**src/rtl/spi_reg_master.sv**
```systemverilog
// SPI mode-0 master for the register slave: one 16-bit frame per request,
// command byte {rw, width, pad, addr} followed by a write or read data byte.
// The slave status byte clocked in during the command byte is kept as well.
module spi_reg_master #(
  parameter int ADDR_W   = 3,
  parameter int REG_W    = 8,
  parameter int HALF_DIV = 4,
  parameter int BYTE_GAP = 0
) (
  input  logic              clk,
  input  logic              rst,
  input  logic              ena,
  input  logic              start,
  input  logic              rw,
  input  logic [1:0]        width,
  input  logic [ADDR_W-1:0] addr,
  input  logic [REG_W-1:0]  wdata,
  output logic              busy,
  output logic              done,
  output logic [REG_W-1:0]  rdata,
  output logic [REG_W-1:0]  status,
  output logic              spi_clk,
  output logic              spi_mosi,
  input  logic              spi_miso,
  output logic              spi_cs_n
);

  localparam int FRAME_W = 2 * REG_W;
  localparam int CNT_W   = $clog2(HALF_DIV + BYTE_GAP);
  localparam int BIT_W   = $clog2(FRAME_W);

  localparam logic [CNT_W-1:0] H_LAST    = CNT_W'(HALF_DIV - 1);
  localparam logic [CNT_W-1:0] GAP_LAST  = CNT_W'(HALF_DIV + BYTE_GAP - 1);
  localparam logic [BIT_W-1:0] BYTE_LAST = BIT_W'(REG_W - 1);
  localparam logic [BIT_W-1:0] BIT_LAST  = BIT_W'(FRAME_W - 1);

  typedef enum logic [2:0] {IDLE, SETUP, SHIFT, HOLD, RECOVER} state_t;

  state_t               state, state_n;
  logic [CNT_W-1:0]     hcnt, hcnt_n;
  logic [BIT_W-1:0]     bcnt, bcnt_n;
  logic [FRAME_W-1:0]   tx_sr, tx_n;
  logic [FRAME_W-1:0]   rx_sr, rx_n;
  logic                 rw_q, rw_n;
  logic                 busy_n, done_n, sclk_n, cs_n_n;
  logic [REG_W-1:0]     rdata_n, status_n;
  logic [CNT_W-1:0]     low_last;

  // Command byte: rw in the MSB, width below it, address in the LSBs, zeros between.
  function automatic logic [REG_W-1:0] make_cmd(input logic r, input logic [1:0] w,
                                                input logic [ADDR_W-1:0] a);
    logic [REG_W-1:0] c;
    c = '0;
    c[REG_W-1] = r;
    c[REG_W-2 -: 2] = w;
    c[ADDR_W-1:0] = a;
    return c;
  endfunction

  // MOSI is always the top of the TX register; zeros shift in behind the frame.
  assign spi_mosi = tx_sr[FRAME_W-1];

  // The low phase after the last command bit is stretched by the byte gap.
  assign low_last = (bcnt == BYTE_LAST) ? GAP_LAST : H_LAST;

  // Next-state and next-output logic for the frame sequencer.
  always_comb begin
    state_n  = state;
    hcnt_n   = hcnt;
    bcnt_n   = bcnt;
    tx_n     = tx_sr;
    rx_n     = rx_sr;
    rw_n     = rw_q;
    busy_n   = busy;
    done_n   = done;
    sclk_n   = spi_clk;
    cs_n_n   = spi_cs_n;
    rdata_n  = rdata;
    status_n = status;
    case (state)
      IDLE: begin
        done_n = 1'b0;
        busy_n = 1'b0;
        if (start && !busy) begin
          state_n = SETUP;
          hcnt_n  = '0;
          busy_n  = 1'b1;
          cs_n_n  = 1'b0;
          rw_n    = rw;
          tx_n    = {make_cmd(rw, width, addr), (rw ? wdata : {REG_W{1'b0}})};
        end
      end
      SETUP: begin
        if (hcnt == H_LAST) begin
          state_n = SHIFT;
          hcnt_n  = '0;
          bcnt_n  = '0;
          sclk_n  = 1'b1;
          rx_n    = {rx_sr[FRAME_W-2:0], spi_miso};
        end else begin
          hcnt_n = hcnt + 1'b1;
        end
      end
      SHIFT: begin
        if (spi_clk) begin
          if (hcnt == H_LAST) begin
            hcnt_n = '0;
            sclk_n = 1'b0;
            tx_n   = {tx_sr[FRAME_W-2:0], 1'b0};
            if (bcnt == BIT_LAST) state_n = HOLD;
          end else begin
            hcnt_n = hcnt + 1'b1;
          end
        end else begin
          if (hcnt == low_last) begin
            hcnt_n = '0;
            sclk_n = 1'b1;
            bcnt_n = bcnt + 1'b1;
            rx_n   = {rx_sr[FRAME_W-2:0], spi_miso};
          end else begin
            hcnt_n = hcnt + 1'b1;
          end
        end
      end
      HOLD: begin
        if (hcnt == H_LAST) begin
          state_n = RECOVER;
          hcnt_n  = '0;
          cs_n_n  = 1'b1;
        end else begin
          hcnt_n = hcnt + 1'b1;
        end
      end
      RECOVER: begin
        if (hcnt == H_LAST) begin
          state_n  = IDLE;
          hcnt_n   = '0;
          done_n   = 1'b1;
          status_n = rx_sr[FRAME_W-1:REG_W];
          if (!rw_q) rdata_n = rx_sr[REG_W-1:0];
        end else begin
          hcnt_n = hcnt + 1'b1;
        end
      end
      default: state_n = IDLE;
    endcase
  end

  // Control and output registers; reset abandons any frame, ena freezes everything.
  always_ff @(posedge clk) begin
    if (rst) begin
      state    <= IDLE;
      hcnt     <= '0;
      bcnt     <= '0;
      tx_sr    <= '0;
      rw_q     <= 1'b0;
      busy     <= 1'b0;
      done     <= 1'b0;
      spi_clk  <= 1'b0;
      spi_cs_n <= 1'b1;
      rdata    <= '0;
      status   <= '0;
    end else if (ena) begin
      state    <= state_n;
      hcnt     <= hcnt_n;
      bcnt     <= bcnt_n;
      tx_sr    <= tx_n;
      rw_q     <= rw_n;
      busy     <= busy_n;
      done     <= done_n;
      spi_clk  <= sclk_n;
      spi_cs_n <= cs_n_n;
      rdata    <= rdata_n;
      status   <= status_n;
    end
  end

  // Receive shift register; its contents only matter once a full frame is in.
  always_ff @(posedge clk) begin
    if (ena) rx_sr <= rx_n;
  end

endmodule

```
**config.mk**
```make
export PLATFORM = asap7
export DESIGN_NAME = spi_reg_master
export DESIGN_NICKNAME = d
export VERILOG_FILES = /design/src/rtl/spi_reg_master.sv
export SDC_FILE = /design/constraint.sdc
export NUM_CORES = 1
export LEC_CHECK = 0
export BUFFER_PORTS_ARGS = -buffer_cell BUFx2_ASAP7_75t_R
export CAP_MARGIN = 20
export CORE_ASPECT_RATIO = 2
export CORE_MARGIN = 1.5
export CORE_UTILIZATION = 58
export CORNER = TC
export CTS_CLUSTER_DIAMETER = 10
export DETAILED_ROUTE_END_ITERATION = 6
export PLACE_DENSITY = 0.84
export REMOVE_ABC_BUFFERS = 1
export SLEW_MARGIN = 0
export SYNTH_ARGS = -nofsm -noshare
export SYNTH_HDL_FRONTEND = slang
export SYNTH_SLANG_ARGS = --single-unit
```
**constraint.sdc**
```tcl
# times in ps, capacitances in fF
create_clock -name clk -period 560 [get_ports clk]
set_input_delay 112 -clock clk [delete_from_list [all_inputs] [get_ports clk]]
set_output_delay 112 -clock clk [all_outputs]
set_load 5 [all_outputs]
```
==> metrics.sh, run 1 <==
FIRST_ITER_VIOLATIONS=89
PWR_DENSITY_CELL_nW_PER_UM2=5755
WORSTPATHMAXFANOUT=32
CRITPATHSLOWESTCELL='OAI21x1'
DPL.HPWL_UM=517.6
LEAKAGEPOWER_nW=42.48
PRE_CTS_WS_PS=189.8
CRITPATHARRIVALTIME_PS=404
TIMING_WORST_SLEW_PIN_VALUE_PS=247.9
CTS.ROOT.BUFFER_CELL='BUFx4'
NETLIST.TOP_CELL.BY_AREA='DFFHQNx1'
POSTSYNTHCELLCOUNT=321
ASYNC_RESET_FF_FRAC=0
CLOCKBUFFERDEPTH=2
TRITONCTS_CLOCK_TREE='done'
DIE_HEIGHT_UM=15.16
POST_DRT_VIA_CELL_RATIO=6.235
WL_PER_CELL_UM=1.605
FIRST_GLOBAL_VIAS=2725
SYN2LAYOUT_AREA_GROWTH_PCT=12.16
GLOBALROUTEOVERFLOWTOTAL=0
FINAL.SETUP_SKEW_PS=3.823
IOS=40
WORST_EP_REQUIRED_TIME_PS=608
RRSETUPSLACK_PS=204
FP.DIEW_UM=9.081
POST_CTS.RESIZED_INSTANCES=0
FINISH.NET_COUNT=369
GLOBAL_ROUTING_USAGE_SUMMED_ACROSS_ALL_ROUTING_LAYERS=0.06824
YOSYS_REGISTER_BITS=62
CLOCK_LATENCY_PS=61
DETAIL_ROUTE.FIRST_PASS.ITERATIONS=3
FINAL_WORST_PATH_PERIOD_SHARE=0.6351
POSTLAYOUTCELLAREA_UM2=48.13
POST_SYNTH_MOST_FREQUENT_CELLS='DFFHQNx1, INVx1, NAND2x1'
FINAL_UTIL=0.6698
SYNTH_TOP_CELL_AREA_SHARE=0.4213
CORE_REGION_AREA_UM2=71.85
SYNTH_MOST_COMMON_CELL='DFFHQNx1'
POST-ROUTE-DRC-COUNT=0
FF_LATCH_AREA_UM2=18.08
POST_SYNTH_INSTANCE_AREA_UM2=42.91
MAXSLEWVIOLCOUNT=0
LARGEST_NET_DEGREE_AT_THE_START_OF_GLOBAL_ROUTING=33
FINAL_PERIOD_MINUS_WORST_SETUP_SLACK_PS=355.7
SETUP_VIOL=0
SYNTH.YOSYS.SEQ_AREA_SHARE=0.4213
FINALWORSTSETUPSLACK_PS=204.3
WORST_SETUP_PATH_START_KIND='flip-flop'
RSZ0062_AT_GRT='false'
MAXIMUM_FREQUENCY_FROM_STATIC_TIMING_ANALYSIS_MHz=2812
CRIT_PATH_MAX_CELL_DELAY_PS=109
CP_CELL_SEQUENCE='NAND2x2 -> OA21x2 -> OAI21x1 -> OA211x2'
TRITONCTS_NUM_SINKS=62
TRITONCTS.NUM_BUFFERS=9
CTS_HOLD_BUFS=0
MIN-DELAY-PATH-CLASS='flip-flop to flip-flop'
MAXCAPVIOLCOUNT=0
ANTENNA_CELLS_INSERTED=0
YS_DOMINANT_REG_CELL='DFFHQNx1'
OUTCOME='complete, no violations'
REPORT.POWER.TOTAL_mW=0.2770
LEADING_POST_SYNTHESIS_CELLS_BY_CELL_AREA='DFFHQNx1, NAND2x1, AOI21x1, OA211x2, AND2x2'
PLACE_AREA_UM2=46.22
POST_ROUTE_CELLS_DRIVE_ABOVE_1_SHARE=0.3296
STARTING_DENSITY_OF_THE_CORE=0.5972
PATH_CLK_SLEW_PS=20
TIMING.FINAL.HOLD_VIOLATIONS=0
DRT_WL_TOTAL_UM=711
DIEAREA_UM2=137.7
HTREE_NUM_LEVELS=3
GP_CONGESTION=0.5277
FINALSETUPTNS_PS=0
ANT_NETS=0
DR_TOTAL_VIAS=2762
VDD_DROP_MAX_V=0.001266
WORST_SLEW_MARGIN_REL=0.2253
TIMING.CRITICAL_PATH.TO_TYPE='flip-flop'
GRT_PASS1_WL_UM=1191
PORT-BUFFER-COUNT=39
SYNTHESIS.YOSYS.WARNINGS=1
FILLERS=372
SYNTH_AREA_PER_CELL_UM2=0.1337
CRIT_TYPE='flip-flop to flip-flop'
PLACEMENTROWS=44
TIMING.CRITICAL_PATH.BUF_INV=0
POST_CTS.REPAIR.SETUP_BUFFERS=0
NETLIST-CELL-TYPE-COUNT=31
CRITICAL_PATH.TOP_DELAY_FAMILY='compound AO/OA/AOI/OAI gates'
FOOTPRINT_OF_THE_MULTI_INPUT_GATES_UM2=21.00
==> state kept, by name (all words and copies together) (netlist names), 2 cells and up <==
register / cells
rdata: 8
bcnt: 4
rx_sr: 16
status: 8
state: 3
hcnt: 2
tx_sr: 16
==> path summary, 6_finish.rpt <==
kind	start	end	cells past startpoint
max reg2reg	state[0]$_SDFFE_PP0P_	tx_sr[1]$_SDFFE_PP0P_	4
max	state[0]$_SDFFE_PP0P_	tx_sr[1]$_SDFFE_PP0P_	4
min reg2reg	rx_sr[1]$_DFFE_PP_	rx_sr[1]$_DFFE_PP_	1
min	rx_sr[1]$_DFFE_PP_	rx_sr[1]$_DFFE_PP_	1
==> through the flow <==
step	hold slack (ps)	cells
global placement	54.83	427
detailed placement	55.16	427
global route	56.24	443
finish	54.83	443
floorplan	53.47	300
CTS	55.12	443
==> where the power goes <==
part	switching (mW)	total, mW	internal, mW
logic	0.0152	0.0286	0.0134
clock network	0.0459	0.106	0.0600
registers	0.00507	0.143	0.137
==> logic make-up after synthesis <==
group                  synth area share
buffers and inverters           0.08936
DFF                              0.4213
AOI/OAI and AO/OA                0.2514
and+or+nand+nor                  0.2379
==> cell usage in the layout (no fill, tap or decap), drive strengths merged <==
cell type	netlist	routed
OR2	3	3
AND2	20	20
NAND3	1	1
NOR2	14	14
AO21	19	19
AND5	1	1
OAI21	3	3
AOI221	2	2
OA211	24	24
OA21	6	6
AOI21	24	24
AND3	21	21
BUF	21	54
AOI211	9	9
OA31	2	2
OR4	3	3
AO221	1	1
INV	39	40
OR5	2	2
OR3	7	7
DFFHQN	62	62
NAND2	36	36
NOR3	1	1
==> routing by layer <==
metal	part of all wire	routed length [µm]	GRT usage	vias up
M3	0.54	383	0.1463	115
M2	0.34	240	0.1236	1476
M5	0.055	39	0.03604	0
M1	-	-	-	1140
M6	0	0	0	0
M4	0.066	47	0.02491	31
M7	0	0	0	-
==> layout make-up <==
class | count | area share
well taps | 88 | 0.05332
clock inverters | 1 | 0.001515
multi-input cells | 199 | 0.4362
flip-flops and latches | 62 | 0.3756
inverters | 39 | 0.03605
clock buffers | 15 | 0.03817
repair buffers | 39 | 0.05907
(Power assumes the default switching activity.)
==> inputs of run 2 (changes only) <==
- CORE_UTILIZATION: 58 -> 53
- PLACE_DENSITY: 0.84 -> 0.81
- clock period: 560 -> 320 ps (I/O delays scaled with it)
==> run 2 against run 1 <==
Compared with the run above:
- register-to-register slack lost 170 ps
- clock skew down 0.26 ps
- combinational power is 81% higher
- wire length rose by 0.28%
- cell count rose by 2.7%
==> metrics.sh, run 2 (synthesis gave the netlist of run 1 again) <==
OUTCOME='complete, no violations'
MAXIMUM_FREQUENCY_FROM_STATIC_TIMING_ANALYSIS_MHz=3547
IOS=40
PATH_CLK_SLEW_PS=22
HOLD-WORST-SLACK_PS=21.08
P_INT_mW=0.3746
TRITONCTS_CLOCK_TREE='done'
VDD_DROP_MAX_V=0.002403
FP.DIEW_UM=9.362
TIMING.CRITICAL_PATH.DEPTH=5
CRITICAL_PATH.TOP_DELAY_FAMILY='simple AND/OR/NAND/NOR gates'
CLOCKBUFFERDEPTH=2
TIMING.CRITICAL_PATH.TO_TYPE='flip-flop'
PORT-BUFFER-COUNT=39
HOLDCRITSTARTPOINT='spi_miso'
PWR_DENSITY_CELL_nW_PER_UM2=10100
ANT_NETS=0
CLOCK_LATENCY_PS=62
LAYOUT.CELLS.MOST_COMMON_LIST='DFFHQNx1, BUFx2, INVx1, NAND2x1'
FIRST_GLOBAL_VIAS=2745
TIMING_WORST_SLEW_PIN_VALUE_PS=148.9
LEAKAGEPOWER_nW=44.48
POST_CTS.RESIZED_INSTANCES=0
WORST_R2R_PATH_DEPTH=5
DETAIL_ROUTE.FIRST_PASS.ITERATIONS=2
POWER_SWITCHING_SHARE=0.2457
FIRST_ITER_VIOLATIONS=30
RSZ0062_AT_GRT='false'
FINAL.SETUP_SKEW_PS=3.566
CTS_HOLD_BUFS=0
PLACEMENTROWS=46
FIRST_ELEMENT_OF_THE_CRITICAL_PATH='state[2]$_SDFFE_PP0P_'
POST_DRT_VIA_CELL_RATIO=5.987
WORST_EP_REQUIRED_TIME_PS=369
SEQ_POWER_SHARE=0.501
TRITONCTS.NUM_BUFFERS=9
SYN2LAYOUT_AREA_GROWTH_PCT=14.64
LAYOUTNONFILLERINSTCOUNT=455
WORST_SLEW_MARGIN_REL=0.5346
STARTING_DENSITY_OF_THE_CORE=0.5468
CRITPATHARRIVALTIME_PS=331
CRITPATHSLOWESTCELL='DFFHQNx1'
GLOBALROUTEOVERFLOWTOTAL=0
TOTAL_SWITCHING_POWER_mW=0.1221
MIN_DELAY_PATH_DEPTH=2
GP_CONGESTION=0.5173
TIMING.CRITICAL_PATH.BUF_INV=0
GRT_PASS1_WL_UM=1206
FINAL_WORST_PATH_PERIOD_SHARE=0.8809
POST_CTS.REPAIR.SETUP_BUFFERS=0
PLACED_CELLS=439
CLOCK_SHARE_OF_POWER=0.395
ANTENNA_CELLS_INSERTED=0
TIMING.FINAL.HOLD_VIOLATIONS=0
R2R-START='state[2]$_SDFFE_PP0P_'
SETUP_VIOL=0
POWER.SHARE.COMBINATIONAL=0.104
POST_ROUTE_CELLS_DRIVE_ABOVE_1_SHARE=0.3444
WL_PER_CELL_UM=1.567
WORST_SETUP_PATH_START_KIND='flip-flop'
FINISH.NET_COUNT=377
WORSTPATHMAXFANOUT=22
LAYOUT.CELLS.MOST_COMMON='DFFHQNx1'
DR_TOTAL_VIAS=2724
CRIT_TYPE='flip-flop to flip-flop'
DIEAREA_UM2=147.2
CRIT_PATH_MAX_CELL_DELAY_PS=86
MAXSLEWVIOLCOUNT=0
MIN-DELAY-PATH-CLASS='input pin to flip-flop'
CTS.ROOT.BUFFER_CELL='BUFx4'
LARGEST_NET_DEGREE_AT_THE_START_OF_GLOBAL_ROUTING=33
MAXCAPVIOLCOUNT=0
CORE_REGION_AREA_UM2=78.47
REG_TOP3='rx_sr x16, tx_sr x16'
DRT_WL_TOTAL_UM=713
HTREE_NUM_LEVELS=3
POST-ROUTE-DRC-COUNT=0
GLOBAL_ROUTING_USAGE_SUMMED_ACROSS_ALL_ROUTING_LAYERS=0.06317
CP_CELL_SEQUENCE='NAND2x2 -> OR2x2 -> AND3x1 -> AO21x1 -> OA211x2'
TRITONCTS_NUM_SINKS=62
DIE_HEIGHT_UM=15.72
FINAL_PERIOD_MINUS_WORST_SETUP_SLACK_PS=281.9
DPL.HPWL_UM=516.9
run 2: path summary, 6_finish.rpt:
path | end | slack (ps)
worst max-delay path | tx_sr[7]$_SDFFE_PP0P_ | 38
worst min-delay path | rx_sr[0]$_DFFE_PP_ | 21
worst min register to register | rx_sr[15]$_DFFE_PP_ | 55
worst max register to register | tx_sr[7]$_SDFFE_PP0P_ | 38
run 2: per-stage QoR:
step           cell area (µm²)    util  power, mW  worst slack [ps]  TNS (ps)
6_report                 49.19  0.6269     0.4968             38.10         0
3_3_place_gp             47.15  0.6009     0.3093             40.23         0
2_1_floorplan            40.81       -     0.2961            -7.609    -98.91
5_1_grt                  49.19  0.6269     0.5104             28.40         0
4_1_cts                  49.19  0.6269     0.4998             38.36         0
3_5_place_dp             47.15  0.6009     0.3098             38.34         0
run 2: cell type report:
class	instances	area, µm²
flip-flops and latches	62	18.08
well taps	92	2.683
multi-input cells	199	21.00
repair buffers	47	3.660
fillers	426	29.28
inverters	39	1.735
clock inverters	3	0.2479
clock buffers	13	1.793
run 2: power groups by stage:
| stage | logic [mW] | registers [mW] | clock network [mW] |
|---|---|---|---|
| after floorplan | 0.0386 | 0.257 | 0 |
| after global placement | 0.0513 | 0.258 | 0 |
| after detailed placement | 0.0517 | 0.258 | 0 |
| after CTS | 0.0521 | 0.249 | 0.199 |
| after global routing | 0.0548 | 0.249 | 0.206 |
| final | 0.0519 | 0.249 | 0.196 |
run 2: per-layer routing:
metal | track usage | part of all wire | routed length [µm] | up-vias
M1 | - | - | - | 1156
M2 | 0.1143 | 0.35 | 252 | 1431
M3 | 0.1360 | 0.54 | 385 | 103
M4 | 0.02513 | 0.055 | 39 | 34
M5 | 0.03141 | 0.050 | 36 | 0
M6 | 0 | 0 | 0 | 0
M7 | 0 | 0 | 0 | -
run 2: worst register-to-register path, delay by kind of cell (launching register included):
kind               cells  stage delay (ps)
and+or+nand+nor        3              143
AOI/OAI and AO/OA      2               41
DFF                    1               86
==> inputs of run 3 (changes only) <==
- CORE_UTILIZATION: 53 -> 30
- PLACE_DENSITY: 0.81 -> 0.53
==> run 3 against run 2 <==
Compared with the run above:
- setup slack lost 4.2 ps
- critical endpoint is now status[1]$_SDFFE_PP0P_
- combinational power about the same
- global-route usage fell by 1.8 points
- highest routed layer unchanged
- clock power grew 31%
- clock-buffer cell count unchanged
- first-iteration DRC count is 120% higher
- sequential share of layout area fell by 1.1 points
- core utilization down 27 points
- largest power group is now the clock network
- cell count is 7.0% higher
- die area is 55% higher
- register-to-register slack worse by 4 ps
==> metrics.sh, run 3 (synthesis gave the netlist of run 1 again) <==
IOS=40
MAXCAPVIOLCOUNT=0
FINAL_WORST_PATH_PERIOD_SHARE=0.8942
POST_CTS.REPAIR.SETUP_BUFFERS=0
POWER.SHARE.COMBINATIONAL=0.093
MIN-DELAY-PATH-CLASS='input pin to flip-flop'
MAXIMUM_FREQUENCY_FROM_STATIC_TIMING_ANALYSIS_MHz=3495
WORST_SLEW_MARGIN_REL=0.4998
GRT_BUSIEST_LAYER='M3'
LAYOUTNONFILLERINSTCOUNT=487
WORST_SETUP_PATH_START_KIND='flip-flop'
CTS.ROOT.BUFFER_CELL='BUFx4'
GRT_PASS1_WL_UM=1341
RSZ0062_AT_GRT='false'
TRITONCTS_NUM_SINKS=62
CRIT_TYPE='flip-flop to flip-flop'
POST_ROUTE_CELLS_DRIVE_ABOVE_1_SHARE=0.3444
CTS_HOLD_BUFS=0
LARGEST_NET_DEGREE_AT_THE_START_OF_GLOBAL_ROUTING=33
FINAL_UTIL=0.3598
DETAIL_ROUTE.FIRST_PASS.ITERATIONS=3
WORST_EP_REQUIRED_TIME_PS=378
CRIT_PATH_MAX_CELL_DELAY_PS=93
ANTENNA_CELLS_INSERTED=0
POST-ROUTE-DRC-COUNT=0
FP.DIEW_UM=11.46
CORE_REGION_AREA_UM2=141.0
CRITPATHSLOWESTCELL='DFFHQNx1'
PATH_CLK_SLEW_PS=23
POSTLAYOUTCELLAREA_UM2=50.74
PORT-BUFFER-COUNT=39
POST_DRT_VIA_CELL_RATIO=5.628
TRITONCTS.NUM_BUFFERS=9
GLOBALROUTEOVERFLOWTOTAL=0
TOTAL_SWITCHING_POWER_mW=0.1303
LAYOUT.CELLS.MOST_COMMON_LIST='DFFHQNx1, BUFx2, INVx1, NAND2x1'
LEAKAGEPOWER_nW=45.49
DRT_WL_TOTAL_UM=809
WL_PER_CELL_UM=1.661
CLOCK_LATENCY_PS=63
SETUP_VIOL=0
FIRST_ITER_VIOLATIONS=65
FIRST_GLOBAL_VIAS=2825
FINAL_PERIOD_MINUS_WORST_SETUP_SLACK_PS=286.1
TRITONCTS_CLOCK_TREE='done'
FOOTPRINT_OF_THE_MULTI_INPUT_GATES_UM2=21.00
TIMING_WORST_SLEW_PIN_VALUE_PS=160.1
FF_LATCH_AREA_UM2=18.08
FINALWORSTSETUPSLACK_PS=33.86
VDD_DROP_MAX_V=0.004041
HTREE_NUM_LEVELS=3
CP_CELL_SEQUENCE='NAND2x2 -> OR4x2 -> NOR2x2 -> BUFx3 -> NAND2x1 -> OA211x2'
OUTCOME='complete, no violations'
PWR_DENSITY_CELL_nW_PER_UM2=10960
CLOCK_SHARE_OF_POWER=0.460
FINAL.SETUP_SKEW_PS=3.741
PLACED_CELLS=471
TIMING.CRITICAL_PATH.TO_TYPE='flip-flop'
FINISH.NET_COUNT=377
GLOBAL_ROUTE_M3_UTILIZATION=0.1040
GP_CONGESTION=0.4916
DPL.HPWL_UM=603.4
CRITPATHARRIVALTIME_PS=344
MAXSLEWVIOLCOUNT=0
FILLERS=724
DR_TOTAL_VIAS=2741
WORSTPATHMAXFANOUT=22
SEQ_POWER_SHARE=0.447
STARTING_DENSITY_OF_THE_CORE=0.3043
REG_TOP3='rx_sr x16, tx_sr x16'
PRE_CTS_WS_PS=32.94
POST_CTS.RESIZED_INSTANCES=0
PLACE_AREA_UM2=48.03
SYN2LAYOUT_AREA_GROWTH_PCT=18.25
CLOCKBUFFERDEPTH=2
DIEAREA_UM2=228.1
ANT_NETS=0
DIE_HEIGHT_UM=19.91
POWER_SWITCHING_SHARE=0.2344
PLACEMENTROWS=62
TIMING.FINAL.HOLD_VIOLATIONS=0
USE_M2=0.08096
GRTUSAGEM4=0.01461
GLOBAL_ROUTING_USAGE_SUMMED_ACROSS_ALL_ROUTING_LAYERS=0.04565
P_INT_mW=0.4258
LAYOUT.CELLS.MOST_COMMON='DFFHQNx1'
## run 3: cell types whose count changed in the layout (fill, tap and decap cells not counted)
cell,change
INVx3,-1
INVx5,+1
BUFx6f,-1
BUFx24,+2
BUFx4f,-2
BUFx3,+1
## run 3: per-layer routing
layer,vias up,wire length [µm]
M7,-,0
M3,90,448
M1,1156,-
M5,0,37
M4,31,33
M2,1464,289
M6,0,0
## run 3: worst max-delay path: cells and delay by family, from the launching register on
kind | cells | cell delay [ps]
compound gates | 1 | 37
buf+inv | 1 | 39
simple gates | 4 | 101
flops | 1 | 93
## run 3: layout make-up
cell class	count	share of cell area
clock buffer	13	0.04799
clock inverter	3	0.005460
tap	124	0.07126
multi-input combinational	199	0.4138
timing repair buffer	47	0.07098
inverter	39	0.03420
sequential	62	0.3563
## run 3: path summary, 6_finish.rpt
check | start | to | slack (ps) | cells past startpoint
max reg2reg | state[0]$_SDFFE_PP0P_ | status[1]$_SDFFE_PP0P_ | 34 | 6
max | state[0]$_SDFFE_PP0P_ | status[1]$_SDFFE_PP0P_ | 34 | 6
min reg2reg | rx_sr[1]$_DFFE_PP_ | rx_sr[1]$_DFFE_PP_ | 55 | 1
min | spi_miso | rx_sr[0]$_DFFE_PP_ | 20 | 2
## run 3: metrics by stage
step | total power [mW] | TNS (ps) | hold WS [ps]
after global placement | 0.3100 | 0 | 55.06
after CTS | 0.5614 | 0 | 17.96
after global routing | 0.5710 | 0 | 16.75
after floorplan | 0.2961 | -98.91 | 53.47
final | 0.5561 | 0 | 19.97
after detailed placement | 0.3103 | 0 | 55.40
## run 3: power by group through the flow
stage	Clock (mW)	Combinational, mW	Sequential (mW)
3_3_place_gp	0	0.0518	0.258
2_1_floorplan	0	0.0386	0.257
6_report	0.256	0.0518	0.249
5_1_grt	0.267	0.0549	0.249
3_5_place_dp	0	0.0521	0.258
4_1_cts	0.261	0.0523	0.249
